File: src/rtl/alu_pkg.sv
// Shared definitions for the sequential ALU: opcode map, FSM state encoding
// and a small opcode classification helper. Imported by the control unit,
// the datapath and the testbench.
package alu_pkg;

    localparam logic [3:0] OP_ADD = 4'b0001;
    localparam logic [3:0] OP_SUB = 4'b0010;
    localparam logic [3:0] OP_MUL = 4'b0100;
    localparam logic [3:0] OP_DIV = 4'b0101;
    localparam logic [3:0] OP_CMP = 4'b0110;

    typedef enum logic [1:0] {
        IDLE = 2'd0,
        BUSY = 2'd1,
        DONE = 2'd2
    } state_t;

    // True for the opcodes that run on the iterative multiply/divide datapath.
    function automatic logic is_muldiv(input logic [3:0] op);
        return (op == OP_MUL) || (op == OP_DIV);
    endfunction

endpackage

File: src/rtl/seq_alu_if.sv
// Operand/result bus of the sequential ALU. The master side (control unit or
// testbench) presents operands and consumes results; the slave side is the ALU.
// The rem signal only exists when SEQ_ALU_REM_EN is defined. state is a debug
// view of the ALU control FSM.
interface seq_alu_if #(
    parameter int WIDTH = 16
);
    import alu_pkg::*;

    logic             in_valid;
    logic             in_ready;
    logic [WIDTH-1:0] a;
    logic [WIDTH-1:0] b;
    logic [3:0]       opcode;
    logic             out_valid;
    logic             out_ready;
    logic [WIDTH-1:0] result;
    logic             n;
    logic             z;
    logic             c;
    logic             err;
`ifdef SEQ_ALU_REM_EN
    logic [WIDTH-1:0] rem;
`endif
    state_t           state;

`ifdef SEQ_ALU_REM_EN
    modport master (
        output in_valid, a, b, opcode, out_ready,
        input  in_ready, out_valid, result, n, z, c, err, rem, state
    );
    modport slave (
        input  in_valid, a, b, opcode, out_ready,
        output in_ready, out_valid, result, n, z, c, err, rem, state
    );
`else
    modport master (
        output in_valid, a, b, opcode, out_ready,
        input  in_ready, out_valid, result, n, z, c, err, state
    );
    modport slave (
        input  in_valid, a, b, opcode, out_ready,
        output in_ready, out_valid, result, n, z, c, err, state
    );
`endif

endinterface

File: src/rtl/seq_alu_muldiv.sv
// Iterative multiply/divide datapath: one shift-add (MUL) or one restoring
// subtract step (DIV) per clock, WIDTH steps per operation. done is high
// during the final step; prod_quot/rem then carry the value that step
// produces so the caller can register it on the same edge.
module seq_alu_muldiv #(
    parameter int WIDTH = 16,
    parameter int CNT_W = $clog2(WIDTH + 1)
) (
    input  logic             clk,
    input  logic             reset,
    input  logic             start,
    input  logic             is_div,
    input  logic [WIDTH-1:0] a,
    input  logic [WIDTH-1:0] b,
    output logic             done,
    output logic [WIDTH-1:0] prod_quot,
    output logic [WIDTH-1:0] rem
);

    // MUL: acc = partial product, sh = multiplier (shifts right), op = multiplicand (shifts left)
    // DIV: acc = partial remainder, sh = dividend/quotient (shifts left), op = divisor
    logic [WIDTH-1:0] acc_q, sh_q, op_q;
    logic [WIDTH-1:0] acc_n, sh_n, op_n;
    logic [CNT_W-1:0] cnt_q;
    logic             div_q;
    logic [WIDTH:0]   trial;
    logic [WIDTH:0]   diff;

    // Next value of the datapath registers for one iteration.
    always_comb begin
        acc_n = acc_q;
        sh_n  = sh_q;
        op_n  = op_q;
        trial = {acc_q, sh_q[WIDTH-1]};
        diff  = trial - {1'b0, op_q};
        if (div_q) begin
            // diff[WIDTH] set means the trial subtraction borrowed: restore.
            if (!diff[WIDTH]) begin
                acc_n = diff[WIDTH-1:0];
                sh_n  = {sh_q[WIDTH-2:0], 1'b1};
            end else begin
                acc_n = trial[WIDTH-1:0];
                sh_n  = {sh_q[WIDTH-2:0], 1'b0};
            end
        end else begin
            acc_n = acc_q + (sh_q[0] ? op_q : '0);
            op_n  = op_q << 1;
            sh_n  = sh_q >> 1;
        end
    end

    // Load operands on start, then iterate until the counter runs out.
    always_ff @(posedge clk or posedge reset) begin
        if (reset) begin
            acc_q <= '0;
            sh_q  <= '0;
            op_q  <= '0;
            cnt_q <= '0;
            div_q <= 1'b0;
        end else if (start) begin
            acc_q <= '0;
            div_q <= is_div;
            cnt_q <= CNT_W'(WIDTH);
            sh_q  <= is_div ? a : b;
            op_q  <= is_div ? b : a;
        end else if (cnt_q != '0) begin
            acc_q <= acc_n;
            sh_q  <= sh_n;
            op_q  <= op_n;
            cnt_q <= cnt_q - CNT_W'(1);
        end
    end

    assign done      = (cnt_q == CNT_W'(1));
    assign prod_quot = div_q ? sh_n : acc_n;
    assign rem       = div_q ? acc_n : '0;

endmodule

File: src/rtl/seq_alu.sv
// Sequential ALU: ADD/SUB/CMP and illegal opcodes finish in one cycle, MUL and
// DIV run WIDTH iterations on seq_alu_muldiv. Holds the control FSM, the
// single-cycle operations and the registered flags.
// Optional macro SEQ_ALU_REM_EN adds the DIV remainder output (bus.rem).
//
// Handshake: a transfer happens on a rising edge where valid and ready are
// both high. in_ready is high only in IDLE; in_valid is ignored otherwise.
// Once out_valid is high, result and flags stay stable until out_ready is
// seen, after which the FSM returns to IDLE (in_ready rises the next cycle).
module seq_alu
    import alu_pkg::*;
#(
    parameter int WIDTH = 16,
    localparam int CNT_W = $clog2(WIDTH + 1)
) (
    input  logic     clk,
    input  logic     reset,
    seq_alu_if.slave bus
);

    state_t           state_q, state_d;
    logic             start;
    logic             load_fast;
    logic             div_zero;
    logic             md_op;
    logic             md_done;
    logic [WIDTH-1:0] md_pq;
    logic [WIDTH-1:0] md_rem;

    logic [WIDTH:0]   sum;
    logic [WIDTH:0]   dif;
    logic [WIDTH-1:0] fast_res;
    logic [WIDTH-1:0] fast_rem;
    logic             fast_c;
    logic             fast_err;

    logic [WIDTH-1:0] result_q;
    logic             n_q, z_q, c_q, err_q;

    assign div_zero = (bus.opcode == OP_DIV) && (bus.b == '0);
    assign md_op    = is_muldiv(bus.opcode) && !div_zero;

    seq_alu_muldiv #(
        .WIDTH (WIDTH),
        .CNT_W (CNT_W)
    ) u_muldiv (
        .clk       (clk),
        .reset     (reset),
        .start     (start),
        .is_div    (bus.opcode == OP_DIV),
        .a         (bus.a),
        .b         (bus.b),
        .done      (md_done),
        .prod_quot (md_pq),
        .rem       (md_rem)
    );

    // State register.
    always_ff @(posedge clk or posedge reset) begin
        if (reset) state_q <= IDLE;
        else       state_q <= state_d;
    end

    // Next-state logic and datapath strobes.
    always_comb begin
        state_d   = state_q;
        start     = 1'b0;
        load_fast = 1'b0;
        case (state_q)
            IDLE: begin
                if (bus.in_valid) begin
                    if (md_op) begin
                        start   = 1'b1;
                        state_d = BUSY;
                    end else begin
                        load_fast = 1'b1;
                        state_d   = DONE;
                    end
                end
            end
            BUSY: if (md_done) state_d = DONE;
            DONE: if (bus.out_ready) state_d = IDLE;
            default: state_d = IDLE;
        endcase
    end

    // Single-cycle operations, divide-by-zero and illegal opcodes.
    always_comb begin
        sum      = {1'b0, bus.a} + {1'b0, bus.b};
        dif      = {1'b0, bus.a} - {1'b0, bus.b};
        fast_res = '0;
        fast_rem = '0;
        fast_c   = 1'b0;
        fast_err = 1'b0;
        case (bus.opcode)
            OP_ADD: begin
                fast_res = sum[WIDTH-1:0];
                fast_c   = sum[WIDTH];
            end
            OP_SUB, OP_CMP: begin
                fast_res = dif[WIDTH-1:0];
                fast_c   = dif[WIDTH];
            end
            OP_DIV: begin
                // Only reached here with b == 0.
                fast_res = '1;
                fast_rem = bus.a;
                fast_err = 1'b1;
            end
            OP_MUL: ;
            default: fast_err = 1'b1;
        endcase
    end

    // Result and flag registers; n/z derive from the value being registered.
    always_ff @(posedge clk or posedge reset) begin
        if (reset) begin
            result_q <= '0;
            n_q      <= 1'b0;
            z_q      <= 1'b0;
            c_q      <= 1'b0;
            err_q    <= 1'b0;
        end else if (load_fast) begin
            result_q <= fast_res;
            n_q      <= fast_res[WIDTH-1];
            z_q      <= (fast_res == '0);
            c_q      <= fast_c;
            err_q    <= fast_err;
        end else if (md_done) begin
            result_q <= md_pq;
            n_q      <= md_pq[WIDTH-1];
            z_q      <= (md_pq == '0);
            c_q      <= 1'b0;
            err_q    <= 1'b0;
        end
    end

`ifdef SEQ_ALU_REM_EN
    logic [WIDTH-1:0] rem_q;

    // Remainder register, updated alongside the result.
    always_ff @(posedge clk or posedge reset) begin
        if (reset)          rem_q <= '0;
        else if (load_fast) rem_q <= fast_rem;
        else if (md_done)   rem_q <= md_rem;
    end

    assign bus.rem = rem_q;
`else
    logic unused_rem;
    assign unused_rem = ^{md_rem, fast_rem};
`endif

    assign bus.in_ready  = (state_q == IDLE);
    assign bus.out_valid = (state_q == DONE);
    assign bus.result    = result_q;
    assign bus.n         = n_q;
    assign bus.z         = z_q;
    assign bus.c         = c_q;
    assign bus.err       = err_q;
    assign bus.state     = state_q;

endmodule

File: src/flat_wrapper.sv
// flat-port wrapper written by rule: the top's interface ports become plain ports
module seq_alu_flat import alu_pkg::*;
#(
    parameter int WIDTH = 16,
    localparam int CNT_W = $clog2(WIDTH + 1)
)
  (clk, reset, bus_in_valid, bus_a, bus_b, bus_opcode, bus_out_ready, bus_in_ready, bus_out_valid, bus_result, bus_n, bus_z, bus_c, bus_err, bus_state);
  seq_alu_if #(.WIDTH(WIDTH)) bus_i ();
  input  logic clk;
  input  logic reset;
  input wire logic [$bits(bus_i.in_valid)-1:0] bus_in_valid;
  input wire logic [$bits(bus_i.a)-1:0] bus_a;
  input wire logic [$bits(bus_i.b)-1:0] bus_b;
  input wire logic [$bits(bus_i.opcode)-1:0] bus_opcode;
  input wire logic [$bits(bus_i.out_ready)-1:0] bus_out_ready;
  output wire logic [$bits(bus_i.in_ready)-1:0] bus_in_ready;
  output wire logic [$bits(bus_i.out_valid)-1:0] bus_out_valid;
  output wire logic [$bits(bus_i.result)-1:0] bus_result;
  output wire logic [$bits(bus_i.n)-1:0] bus_n;
  output wire logic [$bits(bus_i.z)-1:0] bus_z;
  output wire logic [$bits(bus_i.c)-1:0] bus_c;
  output wire logic [$bits(bus_i.err)-1:0] bus_err;
  output wire logic [$bits(bus_i.state)-1:0] bus_state;
  assign bus_i.in_valid = bus_in_valid;
  assign bus_i.a = bus_a;
  assign bus_i.b = bus_b;
  assign bus_i.opcode = bus_opcode;
  assign bus_i.out_ready = bus_out_ready;
  assign bus_in_ready = bus_i.in_ready;
  assign bus_out_valid = bus_i.out_valid;
  assign bus_result = bus_i.result;
  assign bus_n = bus_i.n;
  assign bus_z = bus_i.z;
  assign bus_c = bus_i.c;
  assign bus_err = bus_i.err;
  assign bus_state = bus_i.state;
  seq_alu #(.WIDTH(WIDTH)) u_core (.clk(clk), .reset(reset), .bus(bus_i));
endmodule
File: config.mk
export PLATFORM = asap7
export DESIGN_NAME = seq_alu_flat
export DESIGN_NICKNAME = d
export VERILOG_FILES = /design/src/rtl/alu_pkg.sv /design/src/rtl/seq_alu_if.sv /design/src/rtl/seq_alu_muldiv.sv /design/src/rtl/seq_alu.sv /design/src/flat_wrapper.sv
export SDC_FILE = /design/constraint.sdc
export NUM_CORES = 1
export LEC_CHECK = 0
export ABC_AREA = 1
export BUFFER_PORTS_ARGS = -buffer_cell BUFx2_ASAP7_75t_R
export CAP_MARGIN = 0
export CORE_ASPECT_RATIO = 0.75
export CORE_MARGIN = 3
export CORE_UTILIZATION = 50
export CORNER = TC
export DETAILED_ROUTE_END_ITERATION = 6
export PLACE_DENSITY = 0.7
export SETUP_SLACK_MARGIN = 20.0
export SYNTH_ARGS = -nofsm -noshare
export SYNTH_HDL_FRONTEND = slang
export SYNTH_SLANG_ARGS = --single-unit
File: constraint.sdc
# times in ps, capacitances in fF
create_clock -name clk -period 550 [get_ports clk]
set_input_delay 55 -clock clk [delete_from_list [all_inputs] [get_ports clk]]
set_output_delay 55 -clock clk [all_outputs]
set_load 5 [all_outputs]
==> results.toml, run 1 <==
[synthesis]
ys_warn_count = 1
fraction_of_synthesized_cell_area_taken_by_the_top_area_cell_type_pct = 20.0
postSynth.asyncResetShare_pct = 100
synth_top_area_cell = "DFFASRHQNx1_ASAP7_75t_R"
ys.flop_type = "DFFASRHQNx1_ASAP7_75t_R"
post_synth_cell_types = 41
synth-seq-area-share_pct = 20.0
ys_top_cells_by_area = "DFFASRHQNx1_ASAP7_75t_R (20%), NOR2x1_ASAP7_75t_R (9.8%), NAND2x1_ASAP7_75t_R (8.9%)"
synthesized_flop_and_latch_total = 75
synth_cells = 1264
syn-mean-instance-area_sq_um = 0.112
netlist_area_sq_um = 142

[pwr]
fin_total_pwr_w = 0.00153
maximum_vdd_drop_v = 0.00278
power_leakage_nw = 110
power_density_mw_per_mm2 = 10100

[finish]
n_fill_cell = 1571
areaGrowthSynthToFinish_pct = 6.50
layout-drive-gt1-share_pct = 23.4
final_cell_area_sq_um = 151
final_core_utilization_pct = 54.5
nets = 1416
antenna_cells = 0

[floorplan]
cell_row_count = 53
boundaryPins = 64
initial_core_utilization_pct = 51.2
die_height_um = 20.6
die_area_sq_um = 524
die_x_um = 25.5
core_sq_um = 277

[route]
drt_iter0_drc = 296
remaining_drc_errors = 0
antenna_left = 0
drt_pass1_iterations = 4
drt-total-wl_um = 3540
viasPerCell = 7.62
route.detailed.wl_per_inst_um = 2.39
total_vias_in_the_final_route = 11300

[worst_setup_path]
critical_path_arrival_ps = 507
worstPathRequired_ps = 598
crit_path_max_fanout = 18
cp_cell_sequence = "INVx1, FAx1, INVx1, NOR2x1, OAI21x1, OAI21x1, AOI21x1, OAI21x1, NAND2x2, INVx3, AO21x1, AOI21x1, OAI21x1, OAI21x1"
critPathLaunch = "u_core.u_muldiv.op_q[1]$_DFFE_PP0P_"
crit_family = "compound AO/OA/AOI/OAI gates"
reg_to_reg_startpoint = "u_core.u_muldiv.op_q[1]$_DFFE_PP0P_"
worst-path-buf-inv = 3
crit_path_max_incr_delay_ps = 72
setup.worst_path.start_class = "flip-flop"
timing.setup.critical_path_class = "reg -> reg"
critical-path-top-cell-by-count = "OAI21x1_ASAP7_75t_R"
critPathCaptureType = "flip-flop"
crit_slowest_cell = "DFFASRHQNx1_ASAP7_75t_R"

[grt]
grt_overflow = 0
grt_pass1_vias = 9920
grt_pass1_wl_um = 5390
largest_net_degree_at_the_start_of_global_routing = 43
grtUsageTotal_pct = 7.96

[clock_tree]
clkTransAtPathRegs_ps = 27
cts_tree = "done"
worstSkewPairLatency_ps = 68
hold_buffers = 0
numCtsBuffers = 9
post_cts_resize_count = 0
post-cts-setup-buffer-count = 0
cts_max_path_buffers = 2
cts.root.buffer_cell = "BUFx4_ASAP7_75t_R"
htreeDepth = 3
cts.sink_count = 75

[timing]
total_negative_setup_slacks_ps = 0
worst-slew-pin-transition_ps = 183
clock.fmax_mhz = 2180
finalMaxSlewViolations = 0
final-setup-viol-count = 0
timing_hold_violations_final = 0
worst_clock_skew_on_the_final_layout_ps = 5.86
period_share_pct = 83.4
fin_hold_ws_ps = 12.5
final_period_minus_worst_setup_slack_ps = 459
slew_headroom_pct = 42.9
unrepaired_setup_endpoints_after_global_routing = "no"

[hold_path]
hold_path_class = "in -> async"

[place]
placed_cell_area_sq_um = 150
gpl_wtd_cong = 0.612
hpwl_reported_at_the_end_of_detailed_placement_um = 3020
numPortBuffers = 63

[outcome]
status = "completed"

[flow_run]
maxCapViolCount = 0
==> per-stage QoR <==
| stage | std cells | setup slack [ps] |
|---|---|---|
| after floorplan | 1338 | 156 |
| after global placement | 1467 | 102 |
| after detailed placement | 1467 | 93.7 |
| after CTS | 1483 | 92.1 |
| after global routing | 1483 | 68.6 |
| final | 1483 | 91.3 |
==> path summary, 6_finish.rpt <==
check | endpoint | slack (ps) | depth (start not counted)
hold reg to reg | u_core.bus.c$_DFFE_PP0P_ | 57 | 1
setup / recovery | u_core.u_muldiv.acc_q[13]$_DFFE_PP0P_ | 91 | 14
min in group clk | u_core.bus.state[1]$_DFFE_PP0P_ | 13 | 3
setup reg to reg | u_core.u_muldiv.acc_q[13]$_DFFE_PP0P_ | 91 | 14
max in group asynchronous | u_core.bus.result[3]$_DFFE_PP0P_ | 400 | 3
hold / removal | u_core.u_muldiv.op_q[15]$_DFFE_PP0P_ | 12 | 2
==> state kept, by name, summed over array words and instances, names as in the netlist <==
signal                 flops
u_core.bus.result         16
u_core.u_muldiv.acc_q     16
u_core.u_muldiv.cnt_q      5
u_core.bus.err             1
u_core.bus.z               1
u_core.bus.c               1
u_core.u_muldiv.op_q      16
u_core.bus.state           2
u_core.u_muldiv.sh_q      16
u_core.u_muldiv.div_q      1
==> worst reg2reg max path: cells and delay by family, from the launching register on <==
kind | cells | stage delay (ps)
buf+inv | 3 | 111
flops | 1 | 72
compound gates | 8 | 148
fa+ha+maj | 1 | 40
simple gates | 2 | 69
==> power by group <==
part | internal (W) | switching [W]
combinational | 0.000442 | 0.000675
clock | 0.0000487 | 0.0000644
sequential | 0.000230 | 0.0000712
==> cells by family after synthesis <==
group | count (synthesis) | synth area share [%]
buffers and inverters | 250 | 9.50
AOI/OAI and AO/OA | 429 | 33.5
adders and majority gates | 8 | 0.944
xor gates and xnor gates | 64 | 7.27
and+or+nand+nor | 437 | 28.7
other | 1 | 0.0308
DFF | 75 | 20.0
==> routing by layer <==
metal,vias up,global-route usage (%),wire [um]
M7,-,0,0
M5,0,1.09,67
M2,6190,20.5,1450
M3,800,13.9,1520
M4,49,3.35,505
M1,4267,-,-
M6,0,0,0
==> placed cells by master, fill, tap and decap left out, drive strengths merged <==
cell       count
OAI22          8
OA21          25
XNOR2         18
OR3            9
AO21         121
NAND2        149
OR2            9
INV          200
NAND3         16
AOI22          2
AND3          17
NOR2         168
OA211         32
OAI21         96
DFFASRHQN     75
BUF           89
AND5           1
NOR3           6
AND2          62
MAJ            4
OA22           5
AOI221         1
AOI21        100
XOR2          46
AO221         23
AOI211         1
AO22          12
AO32           3
TIEHI         75
FA             4
==> synth_stat cells (3+ instances only) <==
master                   count
XNOR2x2_ASAP7_75t_R         16
OA22x2_ASAP7_75t_R           5
OA21x2_ASAP7_75t_R          25
DFFASRHQNx1_ASAP7_75t_R     75
INVx1_ASAP7_75t_R          182
NOR2x1_ASAP7_75t_R         159
AO22x1_ASAP7_75t_R          10
NOR2x2_ASAP7_75t_R           9
OAI21x1_ASAP7_75t_R         96
XOR2x2_ASAP7_75t_R          44
OAI22x1_ASAP7_75t_R          8
NAND3x1_ASAP7_75t_R         16
BUFx3_ASAP7_75t_R            5
AND3x1_ASAP7_75t_R          17
NOR3x1_ASAP7_75t_R           5
FAx1_ASAP7_75t_R             4
BUFx2_ASAP7_75t_R           44
OA211x2_ASAP7_75t_R         32
INVx2_ASAP7_75t_R           11
AOI21x1_ASAP7_75t_R        100
AO32x1_ASAP7_75t_R           3
AO21x1_ASAP7_75t_R         121
AND2x2_ASAP7_75t_R          62
MAJx2_ASAP7_75t_R            4
BUFx6f_ASAP7_75t_R           4
AO221x1_ASAP7_75t_R         23
OR3x1_ASAP7_75t_R            9
OR2x2_ASAP7_75t_R            9
NAND2x2_ASAP7_75t_R          5
NAND2x1_ASAP7_75t_R        144
==> area by class of cell <==
class	count	area, sq um	area share (%)
Inverter	195	8.76	5.79
Timing Repair Buffer	78	5.90	3.90
Clock inverter	5	0.408	0.270
Clock buffer	11	1.33	0.877
Tap cell	106	3.09	2.04
Sequential cell	75	28.4	18.8
Tie cell	75	3.28	2.17
Multi-Input combinational cell	938	100	66.2
Note: power is estimated with default switching activity, not from simulation.
==> run 2: changes to the inputs <==
--- a/config.mk
+++ b/config.mk
@@ -13,7 +13,7 @@
 export CORE_UTILIZATION = 50
 export CORNER = TC
 export DETAILED_ROUTE_END_ITERATION = 6
-export PLACE_DENSITY = 0.7
+export PLACE_DENSITY = 0.72
 export SETUP_SLACK_MARGIN = 20.0
 export SYNTH_ARGS = -nofsm -noshare
 export SYNTH_HDL_FRONTEND = slang
==> constraint.sdc (replaced) <==
# times in ps, capacitances in fF
create_clock -name clk -period 406 [get_ports clk]
set_input_delay 40.6 -clock clk [delete_from_list [all_inputs] [get_ports clk]]
set_output_delay 40.6 -clock clk [all_outputs]
set_load 5 [all_outputs]
==> results.toml, run 2 (synthesis results as in run 1) <==
[pwr]
seqPwrFrac_pct = 18.0
power_density_mw_per_mm2 = 14200
internal_power_contribution_w = 0.00109
power_switching_share_pct = 50.9
combinationalPowerShare_pct = 75.5
power_switching_w = 0.00113
power_leakage_nw = 120
maximum_vdd_drop_v = 0.00548
p_clk_share_pct = 6.5

[worst_setup_path]
crit_path_max_fanout = 14
worstPathRequired_ps = 454
timing.setup.critical_path_class = "reg -> reg"
critical-path-top-cell-by-count = "OAI21x1_ASAP7_75t_R"
crit_path_max_incr_delay_ps = 64
cp_cell_sequence = "INVx1, NOR2x1, FAx1, INVx1, NOR2x1, OAI21x1, OAI21x1, AOI21x1, OAI21x1, NAND2x2, INVx3, OA21x2, AO21x1, AO22x1"
critPathCaptureType = "flip-flop"
crit_slowest_cell = "DFFASRHQNx1_ASAP7_75t_R"
setup.worst_path.start_class = "flip-flop"
critical_path_arrival_ps = 444
worst-path-buf-inv = 3
crit_family = "compound AO/OA/AOI/OAI gates"

[timing]
timing_hold_violations_final = 0
worst-slew-pin-transition_ps = 161
worst_clock_skew_on_the_final_layout_ps = 4.82
slew_headroom_pct = 49.6
period_share_pct = 97.5
finalMaxSlewViolations = 0
unrepaired_setup_endpoints_after_global_routing = "yes"
fin_hold_ws_ps = 14.1
clock.fmax_mhz = 2530
final-setup-viol-count = 0
final_period_minus_worst_setup_slack_ps = 396

[route]
route.detailed.wl_per_inst_um = 2.36
drt_iter0_drc = 251
m2Wirelength_um = 1450
total_vias_in_the_final_route = 11600
remaining_drc_errors = 0
m3_length_um = 1550
drt-total-wl_um = 3600
antenna_left = 0
viasPerCell = 7.57
m4RoutedLength_um = 544
drt_pass1_iterations = 4

[finish]
nets = 1463
antenna_cells = 0
final_core_utilization_pct = 56.4
final_common_cell = "INVx1_ASAP7_75t_R"
layout-drive-gt1-share_pct = 26.1
areaGrowthSynthToFinish_pct = 10.2
commonest_cells_after_routing_fill_and_taps_aside = "INVx1_ASAP7_75t_R (180), NOR2x1_ASAP7_75t_R (157), NAND2x1_ASAP7_75t_R (144)"

[clock_tree]
cts.sink_count = 75
worstSkewPairLatency_ps = 67
cts.root.buffer_cell = "BUFx4_ASAP7_75t_R"
numCtsBuffers = 9
htreeDepth = 3
cts_max_path_buffers = 2
cts_tree = "done"
clkTransAtPathRegs_ps = 24

[flow_run]
maxCapViolCount = 0

[place]
hpwl_reported_at_the_end_of_detailed_placement_um = 2980
numPortBuffers = 63
gpl_wtd_cong = 0.605

[hold_path]
hold_path_class = "in -> async"

[grt]
grt_overflow = 0
grt_pass1_vias = 9825
grtUsageTotal_pct = 7.98
grt_pass1_wl_um = 5420
largest_net_degree_at_the_start_of_global_routing = 46

[floorplan]
die_height_um = 20.6
die_x_um = 25.5
core_sq_um = 277
die_area_sq_um = 524
initial_core_utilization_pct = 51.2
boundaryPins = 64
cell_row_count = 53

[outcome]
status = "completed"
## run 2: cell count changes in the layout (fill, tap and decap cells not counted), moves of 2 or more
cell,delta
NOR2x1_ASAP7_75t_R,-2
BUFx3_ASAP7_75t_R,+29
BUFx2_ASAP7_75t_R,+3
BUFx6f_ASAP7_75t_R,+15
NOR2x2_ASAP7_75t_R,+2
INVx4_ASAP7_75t_R,-2
## run 2: final timing paths
kind / start / endpoint / slack, ps / cells after the start
min: reset / u_core.u_muldiv.op_q[12]$_DFFE_PP0P_ / 14 / 3
max reg2reg: u_core.u_muldiv.sh_q[15]$_DFFE_PP0P_ / u_core.u_muldiv.acc_q[6]$_DFFE_PP0P_ / 10 / 14
min in group clk: bus_out_ready / u_core.bus.state[1]$_DFFE_PP0P_ / 16 / 4
max: u_core.u_muldiv.sh_q[15]$_DFFE_PP0P_ / u_core.u_muldiv.acc_q[6]$_DFFE_PP0P_ / 10 / 14
max in group asynchronous: reset / u_core.u_muldiv.sh_q[1]$_DFFE_PP0P_ / 282 / 4
min reg2reg: u_core.bus.c$_DFFE_PP0P_ / u_core.bus.c$_DFFE_PP0P_ / 57 / 1
## run 2: what timing repair did
| item | in CTS | in global routing |
|---|---|---|
| hold buffers | 2 | 0 |
| pin swaps | 5 | 10 |
| setup buffers | 8 | 13 |
| setup endpoints to repair | 7 | 22 |
| hold endpoints to repair | 2 | 0 |
| resized for setup | 3 | 4 |
## run 2: power groups by stage
| stage | clock network, W | logic, W | registers [W] |
|---|---|---|---|
| floorplan | 0 | 0.00135 | 0.000392 |
| global placement | 0 | 0.00154 | 0.000407 |
| detailed placement | 0 | 0.00155 | 0.000409 |
| CTS | 0.000145 | 0.00161 | 0.000400 |
| global route | 0.000152 | 0.00174 | 0.000404 |
| finish | 0.000145 | 0.00168 | 0.000399 |
## run 2: stage by stage
step | instances | worst slack (ps) | area, sq um | setup TNS (ps) | total power [W]
floorplan | 1338 | 17.5 | 145 | 0 | 0.00174
detailed placement | 1491 | 3.96 | 152 | 0 | 0.00196
finish | 1529 | 10.0 | 157 | 0 | 0.00222
CTS | 1516 | 15.9 | 155 | 0 | 0.00215
global placement | 1491 | 11.2 | 152 | 0 | 0.00195
global route | 1529 | -7.14 | 157 | -38.3 | 0.00230
## run 2: cell type report
type	instances	area, sq um
fillers	1515	121
multi-input cells	938	100
flip-flops and latches	75	28.4
repair buffers	125	11.0
inverters	195	8.78
tie cells	75	3.28
well taps	106	3.09
clock buffers	12	1.37
clock inverters	3	0.262
## run 2: layer usage
metal  vias to the layer above  global-route usage (%)  part of all wire [%]
M1                        4362                       -                     -
M2                        6315                    21.0                    40
M3                         839                    13.9                    43
M4                          55                    3.05                    15
M5                           0                    1.04                   1.7
M6                           0                       0                     0
M7                           -                       0                     0
## run 2: worst min-delay path: stages
cell and delay [ps]:
BUFx2_ASAP7_75t_R 15, BUFx2_ASAP7_75t_R 18, INVx2_ASAP7_75t_R 48
==> run 3: changes to the inputs <==
--- a/config.mk
+++ b/config.mk
@@ -10,10 +10,11 @@
 export CAP_MARGIN = 0
 export CORE_ASPECT_RATIO = 0.75
 export CORE_MARGIN = 3
-export CORE_UTILIZATION = 50
+export CORE_UTILIZATION = 45
 export CORNER = TC
+export CTS_CLUSTER_SIZE = 28
 export DETAILED_ROUTE_END_ITERATION = 6
-export PLACE_DENSITY = 0.72
+export PLACE_DENSITY = 0.66
 export SETUP_SLACK_MARGIN = 20.0
 export SYNTH_ARGS = -nofsm -noshare
 export SYNTH_HDL_FRONTEND = slang
==> constraint.sdc (replaced) <==
# times in ps, capacitances in fF
create_clock -name clk -period 406 [get_ports clk]
set_input_delay 60.9 -clock clk [delete_from_list [all_inputs] [get_ports clk]]
set_output_delay 60.9 -clock clk [all_outputs]
set_load 5 [all_outputs]
==> results.toml, run 3 (synthesis results as in run 1) <==
[outcome]
status = "completed"

[pwr]
p_clk_share_pct = 7.0
power_switching_share_pct = 51.4
power_switching_w = 0.00112
maximum_vdd_drop_v = 0.00517
seqPwrFrac_pct = 18.5
power_density_mw_per_mm2 = 13800
internal_power_contribution_w = 0.00106
fin_total_pwr_w = 0.00218
power_leakage_nw = 122
combinationalPowerShare_pct = 74.5

[worst_setup_path]
r2r_cells = 16
critical_path_arrival_ps = 452
reg_to_reg_startpoint = "u_core.u_muldiv.sh_q[0]$_DFFE_PP0P_"
crit_path_max_fanout = 6
reg2reg_setup_slack_ps = 15
crit_slowest_cell = "DFFASRHQNx1_ASAP7_75t_R"
critical-path-top-cell-by-count = "AOI21x1_ASAP7_75t_R"
crit_path_max_incr_delay_ps = 63
critPathCaptureType = "flip-flop"
cp_cell_sequence = "BUFx6f, BUFx6f, BUFx3, NOR2x1, XOR2x2, BUFx3, AOI21x1, OAI21x1, AOI21x1, NAND2x1, AOI21x1, AOI21x1, NAND2x1, NOR3x1, NAND3x1, AOI21x1"
timing.setup.critical_path_class = "reg -> reg"
critical_path.reg2reg.endpoint = "u_core.bus.z$_DFFE_PP0P_"
setup.worst_path.start_class = "flip-flop"
worstPathRequired_ps = 466

[grt]
largest_net_degree_at_the_start_of_global_routing = 57
grt_pass1_vias = 9986
grtUsageTotal_pct = 7.57
grt_overflow = 0
grt_pass1_wl_um = 5510

[place]
hpwl_reported_at_the_end_of_detailed_placement_um = 3070
numPortBuffers = 63
post-place-ws_ps = -1.84
gpl_wtd_cong = 0.611

[floorplan]
initial_core_utilization_pct = 45.9
core_sq_um = 309
die_x_um = 26.5
die_area_sq_um = 567
cell_row_count = 56
boundaryPins = 64
die_height_um = 21.4

[route]
m4RoutedLength_um = 502
viasPerCell = 7.52
total_vias_in_the_final_route = 11600
drt_iter0_drc = 234
m2Wirelength_um = 1550
drt_pass1_iterations = 4
drt-total-wl_um = 3650
route.detailed.wl_per_inst_um = 2.35
m3_length_um = 1520
route.top_layer_used = "M5"
antenna_left = 0
remaining_drc_errors = 0

[clock_tree]
worstSkewPairLatency_ps = 66
cts.root.buffer_cell = "BUFx4_ASAP7_75t_R"
cts.sink_count = 75
htreeDepth = 3
clkTransAtPathRegs_ps = 25
numCtsBuffers = 9
cts_tree = "done"
cts_max_path_buffers = 2

[finish]
layout-drive-gt1-share_pct = 27.2
nets = 1475
antenna_cells = 0
areaGrowthSynthToFinish_pct = 11.1
final_core_utilization_pct = 51.0
final_common_cell = "INVx1_ASAP7_75t_R"
n_fill_cell = 1705
commonest_cells_after_routing_fill_and_taps_aside = "INVx1_ASAP7_75t_R (176), NOR2x1_ASAP7_75t_R (157), NAND2x1_ASAP7_75t_R (143)"

[hold_path]
hold_path_class = "in -> async"

[timing]
clock.fmax_mhz = 2560
final_critical_path_setup_slack_ps = 14.8
final-setup-viol-count = 0
timing_hold_violations_final = 0
unrepaired_setup_endpoints_after_global_routing = "yes"
worst_clock_skew_on_the_final_layout_ps = 5.65
period_share_pct = 96.4
slew_headroom_pct = 46.7
worst-slew-pin-transition_ps = 171
finalMaxSlewViolations = 0
total_negative_setup_slacks_ps = 0
fin_hold_ws_ps = 10.1
final_period_minus_worst_setup_slack_ps = 391

[flow_run]
maxCapViolCount = 0
run 3: changes by cell type in the layout (fill, tap and decap cells not counted), sizes merged:
| cell | before | now |
|---|---|---|
| BUF | 137 | 150 |
run 3: worst max-delay path by stage:
stage / start / endpoint / slack [ps] / cells after the start
final: u_core.u_muldiv.sh_q[0]$_DFFE_PP0P_ / u_core.bus.z$_DFFE_PP0P_ / 15 / 16
after global routing: u_core.u_muldiv.sh_q[15]$_DFFE_PP0P_ / u_core.u_muldiv.acc_q[15]$_DFFE_PP0P_ / -4 / 15
after CTS: u_core.u_muldiv.sh_q[15]$_DFFE_PP0P_ / u_core.u_muldiv.acc_q[14]$_DFFE_PP0P_ / 14 / 15
after detailed placement: bus_a[0] / u_core.bus.z$_DFFE_PP0P_ / -2 / 16
after global placement: bus_b[0] / u_core.bus.z$_DFFE_PP0P_ / 2 / 17
after floorplan: u_core.u_muldiv.sh_q[0]$_DFFE_PP0P_ / u_core.bus.z$_DFFE_PP0P_ / 17 / 15
run 3: cell type report:
class | count | area (sq um) | share of cell area [%]
clock inverters | 3 | 0.233 | 0.148
flip-flops and latches | 75 | 28.4 | 18.0
clock buffers | 13 | 1.55 | 0.979
inverters | 195 | 8.88 | 5.63
tie cells | 75 | 3.28 | 2.08
multi-input cells | 938 | 100 | 63.6
well taps | 112 | 3.27 | 2.07
repair buffers | 137 | 11.8 | 7.46
run 3: per-layer routing:
layer  vias up  GRT usage (%)
M1        4388              -
M2        6414           20.5
M3         793           13.0
M4          50           2.35
M5           0           1.09
M6           0              0
M7           -              0
run 3: metrics by stage:
stage / instance area, sq um / std cells
after floorplan: 145 / 1338
after global placement: 153 / 1510
after detailed placement: 153 / 1510
after CTS: 157 / 1538
after global routing: 158 / 1548
final: 158 / 1548
run 3: worst max-delay path, delay by kind of cell, from the launching register on:
| family | cells | cell delay, ps |
|---|---|---|
| flip-flops | 1 | 63 |
| AO/OA/AOI/OAI | 6 | 110 |
| XOR/XNOR | 1 | 31 |
| AND/OR/NAND/NOR | 5 | 81 |
| buffers and inverters | 4 | 94 |
run 3: what timing repair did:
item / in CTS / in global routing
setup buffers: 11 / 10
hold buffers: 0 / 0
endpoints found under the hold margin: 0 / 0
pin swaps: 9 / 22
gates cloned: 1 / 0
resized for setup: 5 / 10
setup endpoints to repair: 14 / 21
run 3: power groups by stage:
stage	Combinational, W	Clock, W	Sequential [W]
floorplan	0.00135	0	0.000392
global placement	0.00156	0	0.000410
detailed placement	0.00157	0	0.000411
CTS	0.00159	0.000154	0.000402
global route	0.00170	0.000161	0.000409
finish	0.00162	0.000153	0.000402
